==> src/rtl/risc_mmu_pkg.sv <==
// Shared MMU definitions for the RiSC TLB-miss walker.
//   - PTE field positions (valid bit, PFN field)
//   - Walker FSM state encoding
//   - Default widths for VPN, PFN, ASID and TLB depth
//   - Helper that forms the PTE address from the table base and the VPN
package risc_mmu_pkg;

  localparam int ADDR_W          = 16;
  localparam int PTE_V_BIT       = 15;
  localparam int DEF_NUM_ENTRIES = 8;
  localparam int DEF_VPN_W       = 8;
  localparam int DEF_PFN_W       = 8;
  localparam int DEF_ASID_W      = 6;
  localparam int PTE_PFN_LSB     = 0;
  localparam int PTE_PFN_MSB     = PTE_PFN_LSB + DEF_PFN_W - 1;

  typedef enum logic [2:0] {
    S_IDLE  = 3'd0,
    S_READ  = 3'd1,
    S_CHECK = 3'd2,
    S_WRITE = 3'd3,
    S_DONE  = 3'd4,
    S_FAULT = 3'd5
  } walk_state_t;

  // PTE address: base + zero-extended VPN, wrapping modulo 2^16.
  function automatic logic [ADDR_W-1:0] pte_addr(input logic [ADDR_W-1:0] base,
                                                 input logic [ADDR_W-1:0] vpn_ext);
    return base + vpn_ext;
  endfunction

endpackage

==> src/rtl/rr_victim_ptr.sv <==
// Round-robin victim pointer for the TLB.
//   clk, reset : clock, synchronous active-high reset (pointer -> 0)
//   adv_i      : advance by one entry, wrapping at NUM_ENTRIES
//   ptr_o      : current victim index
module rr_victim_ptr #(
  parameter int NUM_ENTRIES = 8
) (
  input  logic                           clk,
  input  logic                           reset,
  input  logic                           adv_i,
  output logic [$clog2(NUM_ENTRIES)-1:0] ptr_o
);

  localparam int IDX_W = $clog2(NUM_ENTRIES);

  logic [IDX_W-1:0] ptr_q;
  logic [IDX_W-1:0] ptr_d;

  always_comb begin
    ptr_d = ptr_q;
    if (adv_i) begin
      ptr_d = (ptr_q == IDX_W'(NUM_ENTRIES - 1)) ? '0 : ptr_q + IDX_W'(1);
    end
  end

  always_ff @(posedge clk) begin
    if (reset) begin
      ptr_q <= '0;
    end else begin
      ptr_q <= ptr_d;
    end
  end

  assign ptr_o = ptr_q;

endmodule

==> src/rtl/tlb_refill_ctrl.sv <==
// TLB-miss walker: on a pipeline miss, reads one PTE over the MEM req/ack
// port and either writes a {asid, vpn, pfn} entry into the TLB at the
// round-robin victim index or reports a page fault.
//
// Ports
//   clk, reset       : clock, synchronous active-high reset
//   miss_req         : level miss request, held until done/fault pulse
//   miss_vpn/asid    : miss context, captured when the request is accepted
//   ptbr             : page-table base register
//   mem_req/mem_addr : PTE read request and address (stable until mem_ack)
//   mem_rdata/ack    : PTE data, valid with the one-cycle acknowledge
//   tlb_we, tlb_idx  : one-cycle TLB write strobe and victim index
//   tlb_vpn/asid/pfn : entry contents (latched values)
//   busy             : walker not idle
//   miss_done        : one-cycle pulse, refill written
//   miss_fault       : one-cycle pulse, PTE invalid
//   dbg_state        : current walker state
//
// Handshake: mem_req rises the cycle after acceptance and stays high with a
// constant mem_addr until the cycle mem_ack=1; mem_ack in any other state is
// ignored. miss_req is sampled only in IDLE.
module tlb_refill_ctrl
  import risc_mmu_pkg::*;
#(
  parameter int NUM_ENTRIES = DEF_NUM_ENTRIES,
  parameter int VPN_W       = DEF_VPN_W,
  parameter int PFN_W       = DEF_PFN_W,
  parameter int ASID_W      = DEF_ASID_W
) (
  input  logic                           clk,
  input  logic                           reset,
  input  logic                           miss_req,
  input  logic [VPN_W-1:0]               miss_vpn,
  input  logic [ASID_W-1:0]              miss_asid,
  input  logic [15:0]                    ptbr,
  output logic                           mem_req,
  output logic [15:0]                    mem_addr,
  input  logic [15:0]                    mem_rdata,
  input  logic                           mem_ack,
  output logic                           tlb_we,
  output logic [$clog2(NUM_ENTRIES)-1:0] tlb_idx,
  output logic [VPN_W-1:0]               tlb_vpn,
  output logic [ASID_W-1:0]              tlb_asid,
  output logic [PFN_W-1:0]               tlb_pfn,
  output logic                           busy,
  output logic                           miss_done,
  output logic                           miss_fault,
  output walk_state_t                    dbg_state
);

  walk_state_t        state_q;
  logic [VPN_W-1:0]   vpn_q;
  logic [ASID_W-1:0]  asid_q;
  logic [PFN_W-1:0]   pfn_q;
  logic               pte_v_q;
  logic [15:0]        mem_addr_q;
  logic               mem_req_q;
  logic               tlb_we_q;
  logic               done_q;
  logic               fault_q;

  // Only the valid bit and PFN field of the PTE are used.
  logic unused_rdata;
  assign unused_rdata = ^mem_rdata;

  always_ff @(posedge clk) begin
    if (reset) begin
      state_q    <= S_IDLE;
      vpn_q      <= '0;
      asid_q     <= '0;
      pfn_q      <= '0;
      pte_v_q    <= 1'b0;
      mem_addr_q <= '0;
      mem_req_q  <= 1'b0;
      tlb_we_q   <= 1'b0;
      done_q     <= 1'b0;
      fault_q    <= 1'b0;
    end else begin
      // Strobes are single-cycle unless re-asserted below.
      tlb_we_q <= 1'b0;
      done_q   <= 1'b0;
      fault_q  <= 1'b0;
      case (state_q)
        S_IDLE: begin
          if (miss_req) begin
            vpn_q      <= miss_vpn;
            asid_q     <= miss_asid;
            // Address is captured once so it cannot move while waiting for ack.
            mem_addr_q <= pte_addr(ptbr, 16'(miss_vpn));
            mem_req_q  <= 1'b1;
            state_q    <= S_READ;
          end
        end
        S_READ: begin
          if (mem_ack) begin
            pte_v_q   <= mem_rdata[PTE_V_BIT];
            pfn_q     <= mem_rdata[PTE_PFN_LSB +: PFN_W];
            mem_req_q <= 1'b0;
            state_q   <= S_CHECK;
          end
        end
        S_CHECK: begin
          if (pte_v_q) begin
            tlb_we_q <= 1'b1;
            state_q  <= S_WRITE;
          end else begin
            fault_q <= 1'b1;
            state_q <= S_FAULT;
          end
        end
        S_WRITE: begin
          done_q  <= 1'b1;
          state_q <= S_DONE;
        end
        S_DONE:  state_q <= S_IDLE;
        S_FAULT: state_q <= S_IDLE;
        default: begin
          mem_req_q <= 1'b0;
          state_q   <= S_IDLE;
        end
      endcase
    end
  end

  // The victim advances at the end of the WRITE cycle, after its index was used.
  rr_victim_ptr #(
    .NUM_ENTRIES(NUM_ENTRIES)
  ) u_victim (
    .clk  (clk),
    .reset(reset),
    .adv_i(state_q == S_WRITE),
    .ptr_o(tlb_idx)
  );

  assign mem_req    = mem_req_q;
  assign mem_addr   = mem_addr_q;
  assign tlb_we     = tlb_we_q;
  assign tlb_vpn    = vpn_q;
  assign tlb_asid   = asid_q;
  assign tlb_pfn    = pfn_q;
  assign busy       = (state_q != S_IDLE);
  assign miss_done  = done_q;
  assign miss_fault = fault_q;
  assign dbg_state  = state_q;

endmodule

==> config.mk <==
export PLATFORM = asap7
export DESIGN_NAME = tlb_refill_ctrl
export DESIGN_NICKNAME = d
export VERILOG_FILES = /design/src/rtl/risc_mmu_pkg.sv /design/src/rtl/rr_victim_ptr.sv /design/src/rtl/tlb_refill_ctrl.sv
export SDC_FILE = /design/constraint.sdc
export NUM_CORES = 1
export LEC_CHECK = 0
export BUFFER_PORTS_ARGS = -buffer_cell BUFx2_ASAP7_75t_R
export CORE_AREA = 1 1 10.9 11.1
export CORNER = BC
export DETAILED_ROUTE_END_ITERATION = 10
export DIE_AREA = 0 0 11.9 12.1
export GPL_TIMING_DRIVEN = 0
export PLACE_DENSITY = 0.69
export SLEW_MARGIN = 15
export SYNTH_ARGS = -nofsm -noshare
export SYNTH_HDL_FRONTEND = slang
export SYNTH_SLANG_ARGS = --single-unit
==> constraint.sdc <==
# times in ps, capacitances in fF
create_clock -name clk -period 240 [get_ports clk]
set_clock_uncertainty 5 [all_clocks]
set_input_delay 0 -clock clk [delete_from_list [all_inputs] [get_ports clk]]
set_output_delay 0 -clock clk [all_outputs]
set_load 2 [all_outputs]
# Yosys cells after proc, flatten, opt, wreduce, memory -nomap -nowiden
# Index checks and enable logic that the tools add are counted.
# op_classes
n_addsub	2
eq_ne	8
mux	11
bitwise_logic	2
reduce_logical	8
# op_table
cell	n
$add A16 B8 Y16	1
$mux W3	4
$pmux W3 S4	1
$eq A3 B3 Y1 const B	3
$eq A3 B2 Y1 const B	2
$reduce_and A2 Y1	3
$mux W1	5
$ne A2 B2 Y1 const B	2
$reduce_or A4 Y1	1
$add A3 B1 Y3 const B	1
$eq A3 B1 Y1 const B	1
$logic_not A3 Y1	1
$pmux W1 S3	1
$reduce_and A3 Y1	1
$reduce_bool A3 Y1	1
$not A1 Y1	2
$reduce_or A2 Y1	1
# totals
regBits	49
output_inout_bits	49
wordCells	42

# Longest topological paths before layout
# Gate-level depths: netlist (run 1).
# logic_depth
word_depth	4
mapped_depth	8

# Hierarchy
# A second synthesis (run 1) with hierarchy kept.
# unflattened
hier_cells	291
area_unflattened_um2	36.931
# modules_own_cells
mod	n_inst	cells_each	area_each_um2	seq_area_each_um2
tlb_refill_ctrl	1	275	34.977	13.414
rr_victim_ptr	1	16	1.954	0.875

# Least setup slack after synthesis (run 1)
# Ideal clock, no wire load.
# synth_timing
kind	reg-to-reg
from	reg state_q[1] (netlist: dbg_state[1])
to	reg mem_addr_q[13] (netlist: mem_addr[13])
setup_time_ps	10.1
arrival_ps	173.3
t_required_ps	224.9
setup_slack_ps	51.6
path_stages_with_launch	7
synth_period_minus_slack_ps	188.4
path_cell_list	DFFHQNx1 INVx1 OR4x2 OR2x2 AOI211x1 NOR2x1 OA211x2
# synth_via
elab_chain_cells	2
# synth_lines
item	line	source
start: declaration	tlb_refill_ctrl.sv:51	walk_state_t state_q;
start signal: assignment	tlb_refill_ctrl.sv:68	state_q <= S_IDLE;
start signal: assignment	tlb_refill_ctrl.sv:91	state_q <= S_READ;
start signal: assignment	tlb_refill_ctrl.sv:99	state_q <= S_CHECK;
$logic_not A3 Y1	tlb_refill_ctrl.sv:83	case (state_q)
$reduce_and A2 Y1 (no source line)	--	
end signal: assignment	tlb_refill_ctrl.sv:89	mem_addr_q <= pte_addr(ptbr, 16'(miss_vpn));
end: declaration	tlb_refill_ctrl.sv:56	logic [15:0] mem_addr_q;
# Every way passes these cells.
# A chain may end at the register's enable or synchronous reset.

# Final worst setup path (run 1)
# layout_timing
from	reg state_q[1] (netlist: dbg_state[1])
to	reg mem_addr_q[14] (netlist: mem_addr[14])
# Same word-level chain as after synthesis.

==> results of run 1 <==
==> state kept, by name, indices dropped and copies added (netlist names) <==
signal,cells
tlb_pfn,8
tlb_vpn,8
miss_done,1
dbg_state,3
mem_addr,16
tlb_asid,6
miss_fault,1
pte_v_q,1
mem_req,1
tlb_we,1
u_victim.ptr_o,3
==> final cells by class <==
type | count | share of cell area (%)
Multi-Input combinational cell | 184 | 37.4
Sequential cell | 49 | 26.7
Timing Repair Buffer | 167 | 22.8
Inverter | 55 | 4.53
Tap cell | 74 | 4.03
Buffer | 14 | 2.21
Clock buffer | 7 | 1.72
Clock inverter | 1 | 0.600
==> cell usage in the layout, fill, tap and decap left out, drive strengths merged <==
master / count
AND2: 16
AND3: 12
AND4: 5
AND5: 1
AO21: 24
AO211: 1
AO222: 1
AOI21: 7
AOI211: 3
BUF: 188
CKINVDC: 1
DFFHQN: 49
FA: 1
INV: 55
MAJ: 4
NAND2: 15
NOR2: 3
NOR3: 2
OA21: 4
OA211: 40
OAI21: 1
OR2: 17
OR3: 7
OR4: 2
XNOR2: 10
XOR2: 8
==> layer usage <==
metal | vias to the layer above | part of all wire, % | GRT usage, %
M3 | 186 | 48 | 16.2
M1 | 1352 | - | -
M7 | - | 0 | 0
M6 | 0 | 0 | 0
M5 | 0 | 3.9 | 2.27
M4 | 51 | 10 | 2.85
M2 | 1697 | 37 | 16.6
==> worst min-delay path, cell delays in order <==
cell and delay (ps):
BUFx2 11, BUFx2 15, OR2x2 16, OA211x2 23
==> report_power, final <==
part / leakage [nW] / switching, W / internal [W]
combinational: 25.4 / 0.000117 / 0.000145
clock: 0.855 / 0.000112 / 0.0000990
sequential: 7.94 / 0.00000928 / 0.000341
==> path summary, 6_finish.rpt <==
kind                                      to  cells after the start         start  slack [ps]
worst min register to register    miss_fault                      1       pte_v_q          32
worst max-delay path            mem_addr[14]                      7  dbg_state[1]          32
worst min-delay path              tlb_vpn[5]                      4   miss_vpn[5]           1
worst max register to register  mem_addr[14]                      7  dbg_state[1]          32
==> through the flow <==
step	worst slack [ps]	hold slack [ps]	cells
final	32.3	1.00	551
after global routing	24.3	0.814	551
after CTS	34.3	0.882	550
after detailed placement	40.7	16.2	466
after global placement	43.4	16.1	466
after floorplan	51.6	0.0272	302
==> cells by family after synthesis <==
logic type | Yosys count
XOR/XNOR | 18
buffers and inverters | 69
adder cells (fa/ha/maj) | 5
AO/OA/AOI/OAI | 81
AND/OR/NAND/NOR | 80
flip-flops | 49
==> timing repair <==
action | in CTS | in global routing
hold buffers | 76 | 1
setup buffers | 0 | 0
endpoints found under the hold margin | 40 | 1
==> results.md, run 1 <==
* Synth top area share at 37.7%
* Clock-pin slew on the worst setup and hold paths at 39 ps
* Critical-path cell list: INVx1 -> OR4x2 -> BUFx2 -> AOI211x1 -> BUFx2 -> NOR3x1 -> BUFx2
* CP max stage delay at 57 ps
* TritonCTS clock tree: done
* Run status: finished, final reports clean
* Initial DRT Pass Iterations at 3
* Delay-heaviest family, CP: buffers and inverters
* CP max stage cell: DFFHQNx1
* Ys async rst share at 0%
* Routed wire length on M3 at 435 um
* Reg area at 14.3 um2
* Worst Setup Start Kind: flop
* Synth top area cells: DFFHQNx1 (38%), OA211x2 (12%), INVx1 (6.2%)
* Synth cell count leaders: INVx1 (54), DFFHQNx1 (49), OA211x2 (40), AO21x1 (22)
* Number of global-route vias before repair at 3252
* Gpl congestion at 0.552
* Slew margin rel. at 85.7%
* CTS sink count at 49
* Post-route ant nets at 0
* Simple-Gate Fraction of Synth Area at 19.3%
* Worst skew pair latency at 44 ps
* CTS Buf Count at 5
* Drt wl/cell at 1.63 um
* Die Wd at 11.9 um
* Clock root cell: BUFx2
* Via count at 3286
* Max Clock Freq at 4810 MHz
* Starting density of the core at 38.6%
* Lkg Pwr at 34.2 nW
* P per Cell Area at 15400 nW/um2
* Post_cts resized at 0
* Row cnt at 37
* I/O pin cnt at 99
* Syn Inst Count at 302
* Hold Fails Final Rpt at 0
* Xor and xnor area share after synthesis at 7.62%
* DRT Wirelength at 898 um
* Synth area leader: DFFHQNx1
* Post-layout util at 54.5%
* RSZ-0062 raised after global routing: false
* Max-slew violations at 0
* Post-synth top flop: DFFHQNx1
* First-pass GRT wire length at 1470 um
* Tcrit/Tclk final at 86.5%
* Syn Nets at 353
* Nets@finish at 527
* H-tree depth at 2
* Post-synthesis compound-gate area fraction at 23.9%
* Die area at 144 um2
* Synthesis Warnings at 1
* DP HPWL at 654 um
* IO buf count at 90
* ANT cells at 0
* Kind of critical path: flop to flop
* Setup TNS at 0 ps
* Max_cap viols at 0
* Fillers at 529
* Total Routing Usage GR at 7.79%
* Sequential fraction of the synthesis area at 37.7%
* Largest family of logic cells by synthesized area: compound AO/OA/AOI/OAI gates
* Dpl cell area at 46.6 um2
* Share of cells above drive strength 1 at 61.8%
* Clock Tree Buf Depth at 2
* Die Y at 12.1 um
* M4 routed WL at 92 um
* Least-Margin Pin Slew at 45.7 ps
* Crit path top cell by count: BUFx2
* Minimum clock period after layout at 208 ps
* Adder-cell share of the synthesized area at 1.92%
* Avg Cell Area, Syn at 0.126 um2
* Max Fanout on Critical Path at 10
* GRT overflow at 0
* Area grow syn2layout at 41.1%
* Crit. End Element: flop
* DR iter-0 viols at 92
* Max VDD drop at 0.00467 V
* Footprint of the multi-input gates at 20.0 um2
* Cell Area, Synth at 37.9 um2
* CP required at 279 ps
* #FFs+latches synth at 49
* Final setup fails at 0
* Largest net degree at the start of global routing at 17
* Vias per inst at 5.96
* Synth unique cells at 32
* Crit path arrival time at 247 ps
* Top-count cell post-synth: INVx1
* Total Power at 0.000823 W
* Core ar. at 98.2 um2
* Worst Hold Class: primary input to flop
* WL M2 at 336 um
* Drc violations at 0
* Fin area at 53.5 um2
* WP buf/inv at 4
No activity file was read; power rests on OpenSTA's default activity.
==> run 2, diff against run 1 <==
--- a/config.mk
+++ b/config.mk
@@ -6,13 +6,15 @@
 export NUM_CORES = 1
 export LEC_CHECK = 0
 export BUFFER_PORTS_ARGS = -buffer_cell BUFx2_ASAP7_75t_R
-export CORE_AREA = 1 1 10.9 11.1
+export CORE_AREA = 1 1 10.8 11
 export CORNER = BC
 export DETAILED_ROUTE_END_ITERATION = 10
-export DIE_AREA = 0 0 11.9 12.1
+export DIE_AREA = 0 0 11.8 12
 export GPL_TIMING_DRIVEN = 0
 export PLACE_DENSITY = 0.69
 export SLEW_MARGIN = 15
 export SYNTH_ARGS = -nofsm -noshare
 export SYNTH_HDL_FRONTEND = slang
+export SYNTH_HIERARCHICAL = 1
+export SYNTH_MINIMUM_KEEP_SIZE = 0
 export SYNTH_SLANG_ARGS = --single-unit
==> run 2 against run 1 <==
  * Clock power shrank 7%
  * Non-clock buffer count rose by 9
  * Register-to-register slack lost 3 ps
  * Area after synthesis down 2.6%
  * Routed wire length shrank 7.2%
  * Global-route usage fell by 0.38 points
  * Via count is 5.1% lower
  * Final cell count shrank 0.91%
  * Setup slack lost 3.2 ps
  * Sequential cell count did not move
==> results.md, run 2 <==
* First-pass GRT wire length at 1390 um (was 1470 um)
* Worst skew pair latency at 43 ps (was 44 ps)
* Max_cap viols at 0 (unchanged)
* Routed wire length on M3 at 409 um (was 435 um)
* Worst Setup Start Kind: flop (unchanged)
* Initial DRT Pass Iterations at 4 (was 3)
* Synth top area cells: DFFHQNx1 (39%), OA211x2 (12%), INVx1 (6.2%) (was DFFHQNx1 (38%), OA211x2 (12%), INVx1 (6.2%))
* Synth unique cells at 31 (was 32)
* Ys async rst share at 0% (unchanged)
* Worst Hold Class: primary input to flop (unchanged)
* Dpl cell area at 45.6 um2 (was 46.6 um2)
* Commonest non-fill, non-tap cell in the layout: BUFx2 (unchanged)
* Synthesis Warnings at 33 (was 1)
* CP max stage delay at 56 ps (was 57 ps)
* Vias per inst at 5.71 (was 5.96)
* Number of global-route vias before repair at 3159 (was 3252)
* Tcrit/Tclk final at 87.9% (was 86.5%)
* I/O pin cnt at 99 (unchanged)
* Max VDD drop at 0.00578 V (was 0.00467 V)
* Minimum clock period after layout at 211 ps (was 208 ps)
* Syn Nets at 342 (was 353)
* TritonCTS clock tree: done (unchanged)
* Max Clock Freq at 4740 MHz (was 4810 MHz)
* CP required at 271 ps (was 279 ps)
* Cell Area, Synth at 36.9 um2 (was 37.9 um2)
* Synth cell count leaders: INVx1 (52), DFFHQNx1 (49), OA211x2 (37), AO21x1 (17), OR2x2 (17) (was INVx1 (54), DFFHQNx1 (49), OA211x2 (40), AO21x1 (22))
* #FFs+latches synth at 49 (unchanged)
* H-tree depth at 2 (unchanged)
* Hold Fails Final Rpt at 0 (unchanged)
* Run status: finished, final reports clean (unchanged)
* Slew margin rel. at 83.5% (was 85.7%)
* Area grow syn2layout at 42.9% (was 41.1%)
* WL M2 at 301 um (was 336 um)
* Die Y at 12 um (was 12.1 um)
* Final setup fails at 0 (unchanged)
* R2r worst-path depth at 7 (unchanged)
* Drc violations at 0 (unchanged)
* Max-slew violations at 0 (unchanged)
* DRT Wirelength at 833 um (was 898 um)
* Clock Tree Buf Depth at 2 (unchanged)
* Crit path top cell by count: BUFx2 (unchanged)
* M4 routed WL at 79 um (was 92 um)
* Reg2reg end: mem_addr[14] (unchanged)
* GRT overflow at 0 (unchanged)
* Synth area leader: DFFHQNx1 (unchanged)
* Fin area at 52.8 um2 (was 53.5 um2)
* Clock-pin slew on the worst setup and hold paths at 34 ps (was 39 ps)
* Sequential fraction of the synthesis area at 38.7% (was 37.7%)
* Setup TNS at 0 ps (unchanged)
* Gpl congestion at 0.513 (was 0.552)
* RSZ-0062 raised after global routing: false (unchanged)
* IO buf count at 90 (unchanged)
* Clock root cell: BUFx2 (unchanged)
* Least-Margin Pin Slew at 52.9 ps (was 45.7 ps)
* Reg2reg start: dbg_state[2] (was dbg_state[1])
* Max Fanout on Critical Path at 10 (unchanged)
* Drt wl/cell at 1.53 um (was 1.63 um)
* HP Start: mem_ack (was miss_vpn[5])
* Internal reg-to-reg setup slack at 29 ps (was 32 ps)
* Uppermost layer routed: M5 (unchanged)
* Largest net degree at the start of global routing at 15 (was 17)
* ANT cells at 0 (unchanged)
* Post-layout util at 55.6% (was 54.5%)
* Synth top area share at 38.7% (was 37.7%)
* Largest register FFs at 16 (unchanged)
* DP HPWL at 603 um (was 654 um)
* Via count at 3117 (was 3286)
* Share of cells above drive strength 1 at 63.3% (was 61.8%)
* Post-route ant nets at 0 (unchanged)
* CTS Buf Count at 5 (unchanged)
* Kind of critical path: flop to flop (unchanged)
* Avg Cell Area, Syn at 0.127 um2 (was 0.126 um2)
* CTS sink count at 49 (unchanged)
* Core ar. at 95.0 um2 (was 98.2 um2)
* Top-count cell post-synth: INVx1 (unchanged)
* Hold path depth at 5 (was 4)
* DR iter-0 viols at 45 (was 92)
* Starting density of the core at 38.9% (was 38.6%)
* Crit path arrival time at 242 ps (was 247 ps)
* Die area at 142 um2 (was 144 um2)
* Syn Inst Count at 291 (was 302)
* Hold endpoint: dbg_state[1] (was tlb_vpn[5])
* Lkg Pwr at 33.9 nW (was 34.2 nW)
* Die Wd at 11.8 um (was 11.9 um)
* Critical-path cell list: AND3x4 -> NAND2x1 -> BUFx2 -> AOI211x1 -> BUFx2 -> NOR3x1 -> BUFx2 (was INVx1 -> OR4x2 -> BUFx2 -> AOI211x1 -> BUFx2 -> NOR3x1 -> BUFx2)
* Row cnt at 36 (was 37)
* Nets@finish at 525 (was 527)
* Crit. End Element: flop (unchanged)
* CP max stage cell: DFFHQNx1 (unchanged)
* Commonest non-fill, non-tap cells in the layout: BUFx2 (191), INVx1 (52), DFFHQNx1 (49) (was BUFx2 (183), INVx1 (54), DFFHQNx1 (49))
* Total Routing Usage GR at 7.41% (was 7.79%)
* P per Cell Area at 15400 nW/um2 (about the same)
* Post-synth top flop: DFFHQNx1 (unchanged)
-- run 2: changes by cell type after synthesis, sizes merged, moves of 2 or more --
| cell | change |
|---|---|
| OA21 | +2 |
| AO21 | -6 |
| AND4 | -2 |
| AND2 | -2 |
| AOI211 | -2 |
| OA211 | -3 |
-- run 2: layout make-up --
type                    count  area, um2
plain buffers              14       1.14
clock buffers               7      0.919
fillers                   529       42.2
inverters                  55       2.46
multi-input cells         173       19.0
flip-flops and latches     49       14.3
well taps                  72       2.10
repair buffers            176       12.8
-- run 2: through the flow --
| step | hold WS, ps | total power, W | setup WS [ps] | cells |
|---|---|---|---|---|
| after floorplan | -1.03 | 0.000527 | 54.4 | 291 |
| after global placement | 12.7 | 0.000592 | 43.8 | 453 |
| after detailed placement | 13.0 | 0.000593 | 44.5 | 453 |
| after CTS | 0.234 | 0.000816 | 32.7 | 546 |
| after global routing | 0.207 | 0.000837 | 22.0 | 546 |
| final | 0.919 | 0.000812 | 29.1 | 546 |
-- run 2: cells by family after synthesis --
| logic type | synth area share [%] |
|---|---|
| xor gates and xnor gates | 8.76 |
| and+or+nand+nor | 19.1 |
| adders and majority gates | 1.97 |
| DFF | 38.7 |
| AOI/OAI and AO/OA | 21.8 |
| buffers and inverters | 9.75 |
-- run 2: critical path, delay by kind of cell, from the launching register on --
family	cells	cell delay (ps)
DFF	1	56
and+or+nand+nor	3	64
buffers and inverters	3	64
AOI/OAI and AO/OA	1	13
-- run 2: worst max path at each step --
stage / startpoint / end / slack [ps] / cells after the start
2_1_floorplan: dbg_state[2] / tlb_pfn[6] / 54 / 6
3_3_place_gp: dbg_state[2] / tlb_vpn[1] / 44 / 5
3_5_place_dp: dbg_state[2] / tlb_vpn[5] / 45 / 5
4_1_cts: dbg_state[2] / mem_addr[14] / 33 / 7
5_1_grt: dbg_state[2] / mem_addr[14] / 22 / 7
6_report: dbg_state[2] / mem_addr[14] / 29 / 7
-- run 2: power breakdown --
group	total, W	leakage [nW]	internal (W)	switching, W
sequential	0.000353	7.94	0.000343	0.0000107
combinational	0.000263	25.2	0.000148	0.000115
clock	0.000196	0.761	0.0000940	0.000102
total	0.000812	33.9	0.000584	0.000227
-- run 2: what timing repair did --
action                                 4_1_cts  5_1_grt
hold buffers                                86        0
resized for setup                            0        0
setup buffers                                0        0
endpoints found under the hold margin       47        0
-- run 2: routing by layer --
layer  up-vias  global-route usage (%)
M2        1591                    14.9
M5           0                    2.71
M7           -                       0
M3         159                    15.4
M1        1316                       -
M6           0                       0
M4          51                    3.09
==> run 3, diff against run 2 <==
--- a/config.mk
+++ b/config.mk
@@ -12,6 +12,7 @@
 export DIE_AREA = 0 0 11.8 12
 export GPL_TIMING_DRIVEN = 0
 export PLACE_DENSITY = 0.69
+export REMOVE_ABC_BUFFERS = 1
 export SLEW_MARGIN = 15
 export SYNTH_ARGS = -nofsm -noshare
 export SYNTH_HDL_FRONTEND = slang
==> run 3 against run 2 <==
  * Routed wire length shrank 2.5%
  * Count of clock-buffer cells in the layout unchanged
  * Sequential cell count is the same
  * Highest routed layer unchanged
  * Largest power group unchanged
  * Global-route usage decreased by 0.23 points
==> results.md, run 3 (synthesis results as in run 2) <==
* Worst Slack Setup Final at 21.5 ps (was 29.1 ps)
* H-tree depth at 2 (unchanged)
* DR iter-0 viols at 47 (was 45)
* CTS sink count at 49 (unchanged)
* Clock root cell: BUFx2 (unchanged)
* Crit. End Element: flop (unchanged)
* ANT cells at 0 (unchanged)
* Die Wd at 11.8 um (unchanged)
* CTS Buf Count at 5 (unchanged)
* Commonest non-fill, non-tap cells in the layout: BUFx2 (178), INVx1 (52), DFFHQNx1 (49) (was BUFx2 (191), INVx1 (52), DFFHQNx1 (49))
* DRT Wirelength at 812 um (was 833 um)
* Core ar. at 95.0 um2 (unchanged)
* CP required at 271 ps (about the same)
* Max-slew violations at 0 (unchanged)
* Minimum clock period after layout at 219 ps (was 211 ps)
* P per Cell Area at 15300 nW/um2 (was 15400 nW/um2)
* Initial DRT Pass Iterations at 3 (was 4)
* GRT overflow at 0 (unchanged)
* Share of cells above drive strength 1 at 62.2% (was 63.3%)
* I/O pin cnt at 99 (unchanged)
* Total Routing Usage GR at 7.18% (was 7.41%)
* M4 routed WL at 70 um (was 79 um)
* Kind of critical path: flop to flop (unchanged)
* Drc violations at 0 (unchanged)
* Clock Tree Buf Depth at 2 (unchanged)
* Lkg Pwr at 32.7 nW (was 33.9 nW)
* Starting density of the core at 38.9% (unchanged)
* Fillers at 517 (was 529)
* Worst Hold Class: primary input to flop (unchanged)
* Routed wire length on M3 at 389 um (was 409 um)
* Reg area at 14.3 um2 (unchanged)
* Row cnt at 36 (unchanged)
* Slew margin rel. at 58.6% (was 83.5%)
* DP HPWL at 550 um (was 603 um)
* Final setup fails at 0 (unchanged)
* Hold Fails Final Rpt at 0 (unchanged)
* Pre-CTS setup slack at 2.99 ps (was 44.5 ps)
* Max_cap viols at 0 (unchanged)
* Crit path arrival time at 249 ps (was 242 ps)
* Footprint of the multi-input gates at 19.1 um2 (was 19.0 um2)
* TritonCTS clock tree: done (unchanged)
* Commonest non-fill, non-tap cell in the layout: BUFx2 (unchanged)
* Die area at 142 um2 (unchanged)
* Total Power at 0.000785 W (was 0.000812 W)
* Nets@finish at 508 (was 525)
* Tcrit/Tclk final at 91.1% (was 87.9%)
* Least-Margin Pin Slew at 133 ps (was 52.9 ps)
* Clock-pin slew on the worst setup and hold paths at 35 ps (was 34 ps)
* Largest net degree at the start of global routing at 33 (was 15)
* RSZ-0062 raised after global routing: false (unchanged)
* Worst Setup Start Kind: flop (unchanged)
* Gpl congestion at 0.521 (was 0.513)
* Via count at 3105 (was 3117)
* IO buf count at 91 (was 90)
* Max Clock Freq at 4580 MHz (was 4740 MHz)
* Area grow syn2layout at 39.1% (was 42.9%)
* Post-route ant nets at 0 (unchanged)
* WL M2 at 310 um (was 301 um)
* Max Fanout on Critical Path at 18 (was 10)
* Number of global-route vias before repair at 3173 (was 3159)
* Vias per inst at 5.86 (was 5.71)
* Largest register FFs at 16 (unchanged)
* Die Y at 12 um (unchanged)
* Run status: finished, final reports clean (unchanged)
* Dpl cells at 440 (was 453)
* First-pass GRT wire length at 1360 um (was 1390 um)
* Max VDD drop at 0.00493 V (was 0.00578 V)
* Finished Layout Cells at 530 (was 546)
* Worst skew pair latency at 43 ps (about the same)
* Setup TNS at 0 ps (unchanged)
* Drt wl/cell at 1.53 um (about the same)
==> run 3: cell types whose count changed in the layout (fill, tap and decap cells not counted), sizes merged <==
| cell | before | now |
|---|---|---|
| BUF | 197 | 180 |
| INV | 55 | 56 |
==> run 3: worst max-delay path, stage by stage, from the launching register on <==
cell and delay [ps]:
DFFHQNx1 61, INVx2 18, OR4x1 68, NAND2x1 19, OA211x2 22, BUFx2 13
==> run 3: path summary, 6_finish.rpt <==
| kind | startpoint | end | slack, ps | depth (start not counted) |
|---|---|---|---|---|
| max | dbg_state[1] | tlb_pfn[2] | 21 | 5 |
| min reg2reg | pte_v_q | miss_fault | 36 | 1 |
| min | miss_vpn[4] | tlb_vpn[4] | 2 | 4 |
| max reg2reg | dbg_state[1] | tlb_pfn[2] | 21 | 5 |
==> run 3: through the flow <==
stage | instance area, um2 | utilization (%) | hold slack [ps]
final | 51.4 | 54.1 | 2.37
after global routing | 51.4 | 54.1 | 1.53
after CTS | 51.3 | 54.0 | 0.119
after detailed placement | 44.5 | 46.9 | 13.4
after global placement | 44.5 | 46.9 | 12.7
after floorplan | 35.8 | - | -10.3
==> run 3: layout make-up <==
type / count / area share (%)
Inverter: 55 / 4.80
Clock buffer: 7 / 1.39
Timing Repair Buffer: 173 / 24.5
Clock inverter: 1 / 0.199
Sequential cell: 49 / 27.8
Multi-Input combinational cell: 173 / 37.2
Tap cell: 72 / 4.09
==> run 3: power by group <==
part	switching (W)	total, W	internal (W)
clock	0.000106	0.000177	0.0000710
sequential	0.0000131	0.000356	0.000343
combinational	0.000110	0.000252	0.000141
==> run 3: timing repair <==
| item | CTS | global route |
|---|---|---|
| gates resized for setup | 0 | 1 |
| hold buffers | 82 | 0 |
| setup buffers | 0 | 0 |
| setup endpoints to repair | 0 | 16 |
| endpoints found under the hold margin | 45 | 0 |
==> run 3: layer usage <==
metal,share of wire [%],track usage [%]
M5,5.0,2.63
M2,38,14.6
M7,0,0
M4,8.6,2.95
M3,48,14.8
M6,0,0
